--- config.mk ---
export PLATFORM = ihp-sg13g2
export DESIGN_NAME = and_seq_recognizer_flat
export DESIGN_NICKNAME = d
export VERILOG_FILES = /design/src/rtl/and_seq_recognizer_if.sv /design/src/rtl/and_seq_recognizer.sv /design/src/flat_wrapper.sv
export SDC_FILE = /design/constraint.sdc
export NUM_CORES = 1
export LEC_CHECK = 0
export BUFFER_PORTS_ARGS = -buffer_cell sg13g2_buf_2
export CAP_MARGIN = 5
export CORE_AREA = 25 25 88 91
export CTS_CLUSTER_SIZE = 4
export DETAILED_ROUTE_END_ITERATION = 7
export DIE_AREA = 0 0 113 116
export GPL_TIMING_DRIVEN = 0
export PLACE_DENSITY_LB_ADDON = 0.1
export SKIP_CTS_REPAIR_TIMING = 1
export SLEW_MARGIN = 20
export SYNTH_ARGS = -nofsm -noshare
export SYNTH_HDL_FRONTEND = slang
export SYNTH_SLANG_ARGS = --single-unit
--- constraint.sdc ---
create_clock -name clock -period 1.1 [get_ports clock]
set_input_delay 0.22 -clock clock [delete_from_list [all_inputs] [get_ports clock]]
set_output_delay 0.22 -clock clock [all_outputs]
set_load 0.05 [all_outputs]
--- src/rtl/and_seq_recognizer_if.sv ---
// Operand/handshake bundle between the AND-stage front end and the sequence recognizer.
// The master drives the samples and clear. The slave returns the pulse, count and sat flag.
interface and_seq_recognizer_if #(
   parameter int COUNT_W = 8
);
   logic               valid;
   logic               x1;
   logic               x0;
   logic               clear;
   logic               z;
   logic [COUNT_W-1:0] count;
   logic               sat;

   modport master (
      output valid, x1, x0, clear,
      input  z, count, sat
   );

   modport slave (
      input  valid, x1, x0, clear,
      output z, count, sat
   );
endinterface

--- src/rtl/and_seq_recognizer.sv ---
// Detects the valid-qualified operand sequence 00 -> 01 -> 11 and pulses z for one cycle.
// It also keeps a saturating detection count with a registered saturation flag.
module and_seq_recognizer #(
   parameter int COUNT_W = 8
) (
   input  logic                  clock,
   input  logic                  reset,
   and_seq_recognizer_if.slave   bus
);

   localparam logic [1:0] S0 = 2'd0;
   localparam logic [1:0] S1 = 2'd1;
   localparam logic [1:0] S2 = 2'd2;

   localparam logic [COUNT_W-1:0] CNT_MAX = '1;
   localparam logic [COUNT_W-1:0] CNT_ONE = {{(COUNT_W-1){1'b0}}, 1'b1};

   logic [1:0]         r_state;
   logic [1:0]         w_next_state;
   logic               r_z;
   logic               r_sat;
   logic [COUNT_W-1:0] r_count;
   logic [COUNT_W-1:0] w_count_inc;
   logic [1:0]         w_sample;
   logic               w_detect;

   assign w_sample    = {bus.x1, bus.x0};
   assign w_detect    = (r_state == S2) && bus.valid && (w_sample == 2'b11);
   assign w_count_inc = r_count + CNT_ONE;

   always_comb begin
      // NOTE: default first so every path assigns w_next_state and no latch is inferred.
      w_next_state = S0;
      case (r_state)
         S0: w_next_state = (bus.valid && w_sample == 2'b00) ? S1 : S0;
         S1: begin
            if (!bus.valid)               w_next_state = S1;
            else if (w_sample == 2'b00)   w_next_state = S1;
            else if (w_sample == 2'b01)   w_next_state = S2;
            else                          w_next_state = S0;
         end
         S2: begin
            if (!bus.valid)               w_next_state = S2;
            else if (w_sample == 2'b00)   w_next_state = S1;
            else                          w_next_state = S0;
         end
         default: w_next_state = S0;
      endcase
   end

   // NOTE: non-blocking assignments so every flop samples pre-edge values, whatever the statement order.
   always_ff @(posedge clock) begin
      if (reset) begin
         r_state <= S0;
         r_z     <= 1'b0;
         r_count <= '0;
         r_sat   <= 1'b0;
      end else begin
         r_state <= w_next_state;
         r_z     <= w_detect;
         // Clear outranks a simultaneous detection; the pulse above is unaffected.
         if (bus.clear) begin
            r_count <= '0;
            r_sat   <= 1'b0;
         end else if (w_detect && (r_count != CNT_MAX)) begin
            r_count <= w_count_inc;
            r_sat   <= (w_count_inc == CNT_MAX);
         end
      end
   end

   assign bus.z     = r_z;
   assign bus.count = r_count;
   assign bus.sat   = r_sat;

endmodule

--- src/flat_wrapper.sv ---
// flat-port wrapper written by rule: the top's interface ports become plain ports
module and_seq_recognizer_flat 
#(
   parameter int COUNT_W = 8
)
  (clock, reset, bus_valid, bus_x1, bus_x0, bus_clear, bus_z, bus_count, bus_sat);
  and_seq_recognizer_if #(.COUNT_W(COUNT_W)) bus_i ();
  input  logic clock;
  input  logic reset;
  input wire logic [$bits(bus_i.valid)-1:0] bus_valid;
  input wire logic [$bits(bus_i.x1)-1:0] bus_x1;
  input wire logic [$bits(bus_i.x0)-1:0] bus_x0;
  input wire logic [$bits(bus_i.clear)-1:0] bus_clear;
  output wire logic [$bits(bus_i.z)-1:0] bus_z;
  output wire logic [$bits(bus_i.count)-1:0] bus_count;
  output wire logic [$bits(bus_i.sat)-1:0] bus_sat;
  assign bus_i.valid = bus_valid;
  assign bus_i.x1 = bus_x1;
  assign bus_i.x0 = bus_x0;
  assign bus_i.clear = bus_clear;
  assign bus_z = bus_i.z;
  assign bus_count = bus_i.count;
  assign bus_sat = bus_i.sat;
  and_seq_recognizer #(.COUNT_W(COUNT_W)) u_core (.clock(clock), .reset(reset), .bus(bus_i));
endmodule
Word level (Yosys, flattened, before mapping)
Cells that the tools add are included.

word-level totals
  logic and storage cells = 25
  bits of input ports = 6
  register bits after elaboration = 12

operators by class
  eq/ne operators = 6
  multiplexer cells = 7
  reduce and logical (&&, ||, !) cells = 7
  add/sub/neg operators = 1

operators with widths
  operator               number
  $add A8 B1 Y8 const B  1
  $eq A8 B8 Y1 const B   1
  $mux W2                4
  $ne A8 B8 Y1 const B   1
  $pmux W2 S3            1
  $eq A2 B1 Y1 const B   2
  $eq A2 B2 Y1 const B   2
  $logic_and A1 B1 Y1    4
  $logic_not A2 Y1       2
  $mux W1                2
  $reduce_or A2 Y1       1

Longest topological paths before layout
Gate-level depths: netlist of run 1.

  depth in word-level cells = 5
  mapped depth = 5
  depth with buffers taken out = 4

Worst setup path after synthesis of run 1
Ideal clock, no wire load.

  kind = reg-to-reg
  start = register u_core.r_count[2] (netlist: u_core.bus.count[2])
  end = register u_core.r_count[3] (netlist: u_core.bus.count[3])
  setup slack = -0.020 ns
  data required time = 0.978 ns
  path buffers = 1
  period minus slack after synthesis = 1.120 ns
  arrival time = 0.998 ns
  cell stages (with the launch flop) = 6
  cell sequence = dfrbpq_1 nand4_1 or2_1 buf_4 nand3_1 mux2_1

between the ends
  word-level cells in the longest chain between the ends = 2

ends and longest elaborated chain
  element                                                                RTL line                  text
  start, declared                                                        and_seq_recognizer.sv:22  logic [COUNT_W-1:0] r_count;
  start signal, assigned                                                 and_seq_recognizer.sv:66  r_count <= w_count_inc;
  parallel branches: the longest is 2 deep, another holds $add A8 B1 Y8  --

Parallel ways; which one is timed is not known.
A chain may end at the register's enable or synchronous reset.

Worst setup path in the final report of run 1
  start = register u_core.r_count[2] (netlist: u_core.bus.count[2])
  end = register u_core.r_count[6] (netlist: u_core.bus.count[6])

Same word-level chain as after synthesis.

==> impl_summary.md, run 1 <==
Logic synthesis
The synthesis-stage register bit count is 12. After synthesis, the largest area contributor takes up 51.1% of total cell area. The cell area that synthesis handed to floorplanning was 0.00115 mm^2.

The most frequent cell after synthesis is sg13g2_dfrbpq_1. The count of yosys warnings during synthesis is 1. The gate count of the mapped netlist is 72. Sorting the synthesized cells by area gives the leading types as sg13g2_dfrbpq_1 51%, sg13g2_nor2_1 6.3%, sg13g2_a21oi_1 4.7%, sg13g2_o21ai_1 3.9%, sg13g2_nand4_1 3.8%.

The proportion of synthesized chip area in sequential cells is 51.1%. In the synthesized netlist the dominant register cell turns out to be sg13g2_dfrbpq_1. The synthesized area per cell is 16.0 um^2. The distinct cell type count after synthesis is 21. By count the netlist is led by 12 x sg13g2_dfrbpq_1, 10 x sg13g2_nor2_1, 6 x sg13g2_a21oi_1.

Summed over all instances, the cell type with the most area after synthesis is sg13g2_dfrbpq_1.

CTS
The CTS root buffer is sg13g2_buf_2. In this run the number of H-tree levels came out at 1. The clock latency on the worst-skew pair is 170 ps.

The clock drives 12 sinks. The clock slew seen by the registers of the worst setup and hold paths is 70 ps. The CTS tree is built.

Buffers inserted during clock tree synthesis total 3. The number of buffers on the longest clock path is 2.

Drt
After detailed routing, the average wire length per cell comes to 19.4 um. The detail-routed via count per cell is 5.13. For this run, design rule violations remaining after detail routing come to 0.

The remaining number of nets flagged by the antenna check after routing is 0. The final wirelength is 2.06 mm. For this block, the via count after detailed routing is 544. For this run, the detailed router's first-pass iteration total came to 3. The initial DRC count is 24.

Floorplan
The area enclosed by the die boundary is 0.0131 mm^2. The initial utilization of the core area, before any placement, comes to 28.7%. The number of tapcells is 0. The cell row count is 17. The count of pins on the block boundary is 16.

The total area inside the core boundary comes to 0.00401 mm^2. In this run the vertical extent of the chip is 116 um. From left edge to right edge, the die measures 113 um.

Global routing
The first global-routing pass estimated 3.20 mm of wire. The maximum number of pins on one net before global-route repair is 8. Global routing used 2.34% of the available tracks. The total overflow left after global routing is 0. The initial antenna violation count came to 0. The via count of the first global-routing pass is 515.

Final layout
The diode insertion count for antenna repair is 0. The number of filler instances in the final layout is 273. The sequential cells in the finished layout cover a total of 591 um^2. The area of the multi-input gates is 506 um^2. The finished layout cell area is 0.00143 mm^2. The final standard cell count with taps included and fillers excluded is 106. In the final layout, the share of cells above drive strength 1 is 21.7%. The total number of nets in the final design is 114. Compared with the post-synthesis result, the final layout area differs by 24.6%.

Pwr
The worst supply voltage drop on vdd is 2.83 mV. The analysis attributes to cell leakage a power of 162 nW. Power spread over the standard cell area amounts to 530 mW/mm^2.

Placed design
The congestion estimate from routability-driven global placement came to 0.486. The placed instance count is 98. The number of buffers added on ports is 15. After detailed placement, the total cell area comes to 0.00137 mm^2. The worst setup timing slack at the placement stage is 54.4 ps.

Timing
Measured against its own limit, the worst slew margin works out to 91.9%. Setup violations remaining at the end of the flow were counted as 0. The max-fanout violation count is 0. The post-route minimum period is 986 ps. The hold violation count in the final report came to 0. The final setup skew is 0.778 ps. Setup repair after global routing left no endpoint under its margin. Setup total negative slack on the finished layout was measured at 0 ps.

The actual slew at the worst max-slew pin is 204 ps. After layout, the worst setup slack is 114 ps. Based on the critical path, the design can be clocked at up to 1010 MHz. The period utilization is 89.6%.

The tightest hold path in the finished design has a slack of 198 ps. The final-report max-slew violation count is 0.

Setup path
The category of the worst setup path launch point is a flop. STA puts the critical path data required time at 1160 ps. The largest fanout on the critical path is 6. The largest single stage delay on the critical path is 250 ps. The critical path data arrival time is 1040 ps.

The type of destination of the critical path is a flop. By startpoint and endpoint, the worst setup path is classified as flop to flop. The slowest stage of the critical path is the sg13g2_nor4_2 cell.

The signal on the critical path passes through nand4_1 > nor4_2 > and3_1 > nor3_1.

Min path
The type of the most critical hold path is input port to flop.

Status
The flow ran to the end, and the final reports show no timing, DRC or antenna violations.

Job
The tool flagged a number of max-cap violations equal to 0.
[per-layer routing]
metal	wire length [um]	GRT usage [%]	up-vias
Metal1	-	-	313
Metal3	881	3.61	2
Metal5	0	0	-
Metal2	1170	5.98	229
Metal4	2	0	0
[cells by family (layout without fill, tap and decap cells)]
kind of cell	after synthesis	in the layout	share of synthesized area, %
flops	12	12	51.1
other cells	1	12	0.631
buf+inv	7	30	4.26
compound gates	12	12	9.94
simple gates	38	38	30.9
mux	2	2	3.15
[area by class of cell]
cell class	instances	area share, %
sequential	12	41.3
multi-input combinational	52	35.3
timing repair buffer	20	12.0
tie	12	6.08
clock buffer	3	1.90
inverter	5	1.90
buffer	2	1.52
[worst max-delay path, delay by kind of cell (launching register included)]
| family | cells | cell delay (ps) |
|---|---|---|
| flops | 1 | 230 |
| simple gates | 4 | 650 |
[cells in the final DEF (no fill, tap or decap)]
cell,instances
sg13g2_a221oi_1,1
sg13g2_nor2_2,1
sg13g2_tiehi,12
sg13g2_nor3_1,4
sg13g2_a21oi_1,6
sg13g2_mux2_1,2
sg13g2_and3_1,2
sg13g2_nand2b_1,1
sg13g2_buf_1,6
sg13g2_dfrbpq_2,2
sg13g2_nor2_1,10
sg13g2_buf_4,1
sg13g2_nor4_2,1
sg13g2_nand3b_1,2
sg13g2_buf_2,18
sg13g2_o21ai_1,5
sg13g2_inv_1,5
sg13g2_nand3_1,2
sg13g2_nand4_1,4
sg13g2_nand2_1,4
sg13g2_dfrbpq_1,10
sg13g2_or2_1,4
sg13g2_and2_1,3
[report_power, final]
group	switching [mW]	internal, mW
Clock	0.0888	0.0547
Sequential	0.00167	0.587
Combinational	0.0173	0.00995
Total	0.108	0.652
[final timing paths]
path,cells after the start,end,slack [ps],from
worst max register to register,4,u_core.bus.count[6],110,u_core.bus.count[2]
worst min-delay path,2,u_core.r_state[1],200,reset
worst min register to register,2,u_core.bus.sat,300,u_core.bus.sat
worst max-delay path,4,u_core.bus.count[6],110,u_core.bus.count[2]
[per-stage QoR]
| stage | total power [mW] | utilization [%] |
|---|---|---|
| floorplan | 0.615 | - |
| global placement | 0.628 | 34.2 |
| detailed placement | 0.628 | 34.2 |
| CTS | 0.770 | 34.8 |
| global route | 0.790 | 35.7 |
| finish | 0.760 | 35.7 |
[flip-flops by register name, indices dropped and copies added, names as in the netlist]
signal	flops
u_core.bus.count	8
u_core.bus.z	1
u_core.bus.sat	1
u_core.r_state	2
(Power assumes the default switching activity.)
==> run 2: changes to the inputs <==
- CORE_AREA: 25 25 88 91 -> 20 20 83 86
- DIE_AREA: 0 0 113 116 -> 0 0 103 106
==> impl_summary.md, run 2 (same netlist as run 1, synthesis figures left out) <==
Setup path
The type of destination of the critical path is a flop. The critical path data arrival time is 1040 ps (about the same). The category of the worst setup path launch point is a flop. The largest fanout on the critical path was 6 (unchanged). The worst path required time is 1150 ps (about the same). The critical path in this run is classified as flop to flop.

Timing
Setup repair after global routing left no endpoint under its margin. The max-slew headroom at the worst pin came to 91.9% (about the same). The total negative setup slack is 0 ps (unchanged). The worst hold slack was 194 ps (-4.15 ps). The final setup skew is 4.34 ps (+3.56 ps).

The period utilization is 90.1% (+0.44 points). The maximum clock rate is 1010 MHz (-0.49%). The final-report max-slew violation count came to 0 (unchanged).

The hold violation count in the final report is 0 (unchanged). The actual slew at the worst max-slew pin is 202 ps (-1.42 ps). The max-fanout violation count is 0 (unchanged). The post-route minimum period is 991 ps (+4.88 ps). The total setup violations reported at the end of the flow was 0 (unchanged).

Final layout
The share of final-layout standard cells stronger than drive strength 1 came to 22.5% (+0.85 points). Leaving out fill and tap cells, the most frequent cell in the layout is sg13g2_buf_2. The finished layout cell area is 0.00140 mm^2 (-2.0%). The area growth from synthesis to final layout is 22.1%. The flip-flop count of the largest register, all copies and words added is 8 (unchanged).

The share of the core filled with cells in the final layout is 37.2% (+1.5 points). The diode insertion count for antenna repair is 0 (unchanged). The total number of nets in the final design is 110 (-3.5%). In the layout the commonest cells are 18 x sg13g2_buf_2, 12 x sg13g2_tiehi, 10 x sg13g2_nor2_1, 10 x sg13g2_dfrbpq_1, 6 x sg13g2_a21oi_1.

Global routing
The wire length of the first global-routing pass is 3.18 mm (-0.66%). The initial antenna violation count came to 0 (unchanged). The via count of the first global-routing pass is 537 (+4.3%). The all-layer global routing usage is 2.76% (+0.42 points). The aggregate global routing overflow was 0 (unchanged).

The maximum number of pins on one net before global-route repair is 8 (unchanged).

Drt
The via count of the routed design is 539 (-0.92%). The detail-routed via count per cell came to 5.28 (+3.0%). The sum of Metal4 wire segment lengths after detailed routing came to 42 um (+2000%).

The remaining number of nets flagged by the antenna check after routing is 0 (unchanged). The initial DRC count is 16 (-33%). The routed length per instance is 19.3 um (-0.53%). The final wirelength was 1.97 mm (-4.3%). The length of routed wiring on Metal2 is 1.01 mm (-14%). The Metal3 wirelength from detailed routing is 914 um (+3.7%). The number of optimization iterations in the first detailed-route pass came to 4 (+1). The final routed DRC violation total is 0 (unchanged).

Placed design
The number of buffers added on ports is 15 (unchanged). The weighted congestion reported at the end of routability-driven placement is 0.472 (-3.0%). The sum of net half-perimeters after detailed placement is 1.60 mm. The post-placement cell area is 0.00137 mm^2 (unchanged).

Floorplan
The area inside the core boundary is 0.00377 mm^2 (-5.9%). The cell row count is 16 (-1). The overall die height is 106 um (-8.6%). The number of tapcells is 0 (unchanged).

The area enclosed by the die boundary was 0.0109 mm^2 (-17%). The count of pins on the block boundary was 16 (unchanged). The starting density of the core is 30.5% (+1.8 points). The die outline width is 103 um (-8.8%).

Job
The number of max-cap violations is 0 (unchanged).

CTS
The tree is rooted in a sg13g2_buf_2. The deepest level of the CTS H-tree is 1 (unchanged). The clock buffer count from CTS was 3 (unchanged). The number of sinks handled by clock tree synthesis was 12 (unchanged). The clock slew seen by the registers of the worst setup and hold paths came to 70 ps (about the same). TritonCTS built the clock tree.

The number of buffers on the longest clock path was 2 (unchanged). The clock latency on the worst-skew pair is 170 ps (about the same).

Status
The run finished with clean final reports.

Min path
The path class of the tightest hold or removal check is input port to flop.

Pwr
The power density over the cells was 541 mW/mm^2 (+2.1%). The worst supply voltage drop on vdd is 3.11 mV (+10%). The static power due to leakage is 149 nW (-8.1%).
[run 2: changes by cell type in the layout (fill, tap and decap cells not counted), sizes merged]
cell,previous run,this run
buf,25,21
[run 2: final timing paths]
kind                                          start                   to  slack [ps]  depth (start not counted)
worst max-delay path            u_core.bus.count[2]  u_core.bus.count[6]         110                          4
worst min-delay path                          reset         u_core.bus.z         190                          2
worst max register to register  u_core.bus.count[2]  u_core.bus.count[6]         110                          4
worst min register to register       u_core.bus.sat       u_core.bus.sat         310                          2
[run 2: power breakdown]
group	total (mW)	switching, mW	internal [mW]
logic	0.0271	0.0172	0.00989
registers	0.589	0.00177	0.587
clock network	0.144	0.0893	0.0548
[run 2: area by class of cell]
type	instances	area [um^2]
buffer	2	21.8
inverter	5	27.2
multi-input combinational	52	506
fill	260	2370
tie	12	87.1
timing repair buffer	16	143
sequential	12	591
clock buffer	3	27.2
[run 2: per-stage QoR]
stage	total power, mW	setup WS, ps	instances
5_1_grt	0.789	6.87	102
2_1_floorplan	0.615	12.6	83
3_5_place_dp	0.628	51.3	98
4_1_cts	0.770	93.2	101
3_3_place_gp	0.628	72.4	98
6_report	0.760	109	102
[run 2: routing by layer]
metal   GRT usage (%)  up-vias  part of all wire [%]
Metal5              0        -                     0
Metal4              0        0                   2.1
Metal3           4.34       10                    46
Metal2           7.13      224                    51
Metal1              -      305                     -
[run 2: worst max-delay path, cell delays in order, from the launching register on]
cell,delay [ps]
sg13g2_dfrbpq_2,230
sg13g2_nand4_1,200
sg13g2_nor4_2,240
sg13g2_and3_1,170
sg13g2_nor3_1,40
==> run 3: changes to the inputs <==
--- a/config.mk
+++ b/config.mk
@@ -7,2 +7,3 @@
 export LEC_CHECK = 0
+export ABC_AREA = 1
 export BUFFER_PORTS_ARGS = -buffer_cell sg13g2_buf_2
--- a/constraint.sdc
+++ b/constraint.sdc
@@ -3,2 +3,2 @@
 set_output_delay 0.22 -clock clock [all_outputs]
-set_load 0.05 [all_outputs]
+set_load 0.02 [all_outputs]
==> impl_summary.md, run 3 <==
Pwr
The share of power burned in combinational logic is 3.3% (-0.3 points). The fraction of power spent switching nets came to 15.2% (+0.91 points). The power density over the cells is 481 mW/mm^2 (-11%). The static power due to leakage is 135 nW (-9.5%). The worst supply voltage drop on vdd was 3.58 mV (+15%).

The switching power of the nets is 0.118 mW (+8.8%). The sequential share of power came to 75.5% (-2.0 points). The fraction of power consumed by the clock network is 21.3% (+2.3 points). The cell-internal power is 0.659 mW (+1.1%).

The total power is 0.777 mW (+2.2%).

Logic synthesis
The gate count of the mapped netlist is 87 (+21%). The share of Yosys cell area claimed by the top area cell type is 46.9% (-4.2 points). Counting instances in the post-synthesis netlist gives the leading cell types as 21 x sg13g2_nand2_1, 12 x sg13g2_dfrbpq_1, 9 x sg13g2_nor2_1. The synthesized area per cell is 14.4 um^2 (-9.8%). The share of the synthesized netlist area taken by xor and xnor gates is 5.79% (+5.8 points). The count of yosys warnings during synthesis was 1 (unchanged). The synthesis-stage register bit count came to 12 (unchanged). The basic-gate share of the synthesized area counting and, or, nand and nor cells is 36.6% (+5.7 points). The distinct cell type count after synthesis is 19 (-9.5%). The dominant combinational cell family by area after synthesis is simple AND/OR/NAND/NOR gates. In the synthesized netlist the dominant register cell turns out to be sg13g2_dfrbpq_1. The share of the synthesized area in compound gates (AO/OA/AOI/OAI) came to 6.51% (-3.4 points). The proportion of synthesized chip area in sequential cells is 46.9% (-4.2 points). In the post-synthesis netlist, the biggest area contributors are sg13g2_dfrbpq_1 47%, sg13g2_nand2_1 12%, sg13g2_xnor2_1 5.8%, sg13g2_nor2_1 5.2%, sg13g2_a21oi_1 4.3%.

The synthesized design spends more area on one cell type than any other, namely sg13g2_dfrbpq_1. The mux contribution to synthesized area is 0% (-3.2 points). sg13g2_nand2_1 is the most common cell in the netlist. The total standard cell area after synthesis is 0.00125 mm^2 (+9.0%).

Drt
The initial DRC count came to 30 (+14). The detail-routed via count per cell is 4.99 (-5.5%). The remaining number of nets flagged by the antenna check after routing came to 0 (unchanged). The final routed DRC violation total was 0 (unchanged). The sum of Metal4 wire segment lengths after detailed routing is 10 um (-76%). The Metal3 wirelength from detailed routing is 954 um (+4.4%). The via count of the routed design came to 649 (+20%). The number of optimization iterations in the first detailed-route pass is 4 (unchanged).

The routed length per instance is 17.8 um (-7.7%). The final wirelength is 2.31 mm (+18%). The length of routed wiring on Metal2 is 1.35 mm (+33%).

Floorplan
The die outline width was 103 um (unchanged). The area inside the core boundary was 0.00377 mm^2 (unchanged). The count of pins on the block boundary is 16 (unchanged). The overall die height came to 106 um (unchanged).

The number of tapcells was 0 (unchanged). The area enclosed by the die boundary is 0.0109 mm^2 (unchanged). The cell row count came to 16 (unchanged).

The starting density of the core is 33.2% (+2.7 points).

Setup path
The worst-path cell with the longest stage delay is sg13g2_dfrbpq_2. The critical path data arrival time came to 1190 ps (+150 ps). The worst path required time came to 1150 ps (about the same). The category of the worst setup path launch point is a flop.

The peak per-stage delay on the critical path is 220 ps (-20 ps). The critical path is of the flop to flop type. The cell that appears most often on the critical path is sg13g2_nand2_2. The largest fanout on the critical path is 5 (-1).

The type of destination of the critical path is a flop. Traced cell by cell, the critical path runs through nand2_2 > nor3_2 > nand3_1 > nor2_2 > nand2_2 > nand2_2 > nand2_1 > a21oi_1.

Global routing
The via count of the first global-routing pass came to 619 (+15%). The wire length of the first global-routing pass is 3.68 mm (+16%). The initial antenna violation count is 0 (unchanged). The all-layer global routing usage is 3.16% (+0.39 points).

The maximum number of pins on one net before global-route repair came to 8 (unchanged). The aggregate global routing overflow was 0 (unchanged).

Timing
The total setup violations reported at the end of the flow is 4 (+4). The max-slew headroom at the worst pin came to 91.0% (-0.95 points). The maximum clock rate is 879 MHz (-13%). The post-route minimum period is 1140 ps (+147 ps). The max-fanout violation count is 0 (unchanged). The final-report max-slew violation count is 0 (unchanged). The actual slew at the worst max-slew pin is 226 ps (+23.7 ps).

The hold violation count in the final report came to 0 (unchanged). The worst hold slack is 167 ps (-26.9 ps). The period utilization is 103% (+13 points).

Setup repair after global routing could not meet its margin everywhere. The final setup skew is 4.83 ps (+0.487 ps). The worst setup slack after layout came to -38.1 ps (-147 ps).

Final layout
The total number of nets in the final design is 137 (+25%). From synthesis to final layout, the design area changed by 28.8%. The diode insertion count for antenna repair came to 0 (unchanged). The flip-flop count of the largest register, all copies and words added is 8 (unchanged).

The most common cell after layout, fill and taps aside is sg13g2_nand2_1. The finished layout cell area is 0.00161 mm^2 (+15%). The share of final-layout standard cells stronger than drive strength 1 came to 26.2% (+3.6 points). In the layout the commonest cells are 19 x sg13g2_nand2_1, 18 x sg13g2_buf_2, 14 x sg13g2_buf_1, 12 x sg13g2_tiehi, 9 x sg13g2_dfrbpq_1. The number of filler instances in the final layout is 263 (+1.2%).

Placed design
The sum of net half-perimeters after detailed placement is 1.74 mm (+8.4%). The weighted congestion reported at the end of routability-driven placement is 0.472 (about the same). The number of buffers added on ports is 15 (unchanged). The post-placement cell area came to 0.00147 mm^2 (+7.4%).

CTS
The number of buffers on the longest clock path came to 2 (unchanged). The clock buffer count from CTS was 3 (unchanged). TritonCTS built the clock tree.

The deepest level of the CTS H-tree is 1 (unchanged). The cell sitting at the root of the clock tree is a sg13g2_buf_2. The clock slew seen by the registers of the worst setup and hold paths came to 80 ps (about the same). The number of sinks handled by clock tree synthesis is 12 (unchanged). The clock latency on the worst-skew pair is 180 ps (about the same).

Status
The checks that failed: setup timing. The run finished, with violations left.

Job
The number of max-cap violations is 0 (unchanged).

Min path
The tightest min-delay check is of the input port to flop type.
==> run 3: cell count changes after synthesis, sizes merged, moves of 2 or more <==
cell,delta
nor2b,+3
nand4,-2
or2,-4
xnor2,+5
nand2,+21
nand3,+4
o21ai,-5
and2,-3
mux2,-2
and3,-2
nand3b,-2
buf,-2
inv,+3
==> run 3: layout make-up <==
cell class	instances	area (um^2)	share of cell area, %
inverters	8	45.4	2.81
flip-flops and latches	12	593	36.7
multi-input cells	66	624	38.7
tie cells	12	87.1	5.39
repair buffers	28	230	14.3
clock buffers	4	34.5	2.13
==> run 3: worst paths after layout <==
kind / end / cells after the start / slack [ps] / from
worst max-delay path: u_core.bus.count[2] / 8 / -40 / u_core.bus.count[0]
worst min-delay path: u_core.bus.z / 2 / 170 / reset
worst max register to register: u_core.bus.count[2] / 8 / -40 / u_core.bus.count[0]
worst min register to register: u_core.r_state[0] / 2 / 330 / u_core.r_state[0]
==> run 3: routing by layer <==
metal | track usage [%] | share of wire [%] | vias up
Metal1 | - | - | 363
Metal2 | 8.64 | 58 | 282
Metal3 | 4.61 | 41 | 4
Metal4 | 0 | 0.43 | 0
Metal5 | 0 | 0 | -
==> run 3: metrics by stage <==
stage               worst slack, ps  instances  utilization, %  TNS, ps
global route                   -164        130            42.8     -961
global placement              -76.4        113            39.0     -401
CTS                            -107        117            39.9     -698
detailed placement            -74.4        113            39.0     -429
floorplan                      6.13         98               -        0
finish                        -38.1        130            42.8    -59.9
==> run 3: power by group through the flow <==
| stage | Clock [mW] | Sequential [mW] | Combinational [mW] |
|---|---|---|---|
| 2_1_floorplan | 0 | 0.599 | 0.0138 |
| 3_3_place_gp | 0 | 0.599 | 0.0237 |
| 3_5_place_dp | 0 | 0.599 | 0.0243 |
| 4_1_cts | 0.172 | 0.585 | 0.0244 |
| 5_1_grt | 0.189 | 0.584 | 0.0287 |
| 6_report | 0.165 | 0.586 | 0.0254 |
==> run 3: critical path, delay by kind of cell (launching register included) <==
family / cells / cell delay, ps
simple gates: 7 / 720
flops: 1 / 220
compound gates: 1 / 80
==> run 3: cells by family after synthesis <==
family / Yosys count
flip-flops: 12
buffers and inverters: 8
AND/OR/NAND/NOR: 53
other: 1
AO/OA/AOI/OAI: 8
XOR/XNOR: 5
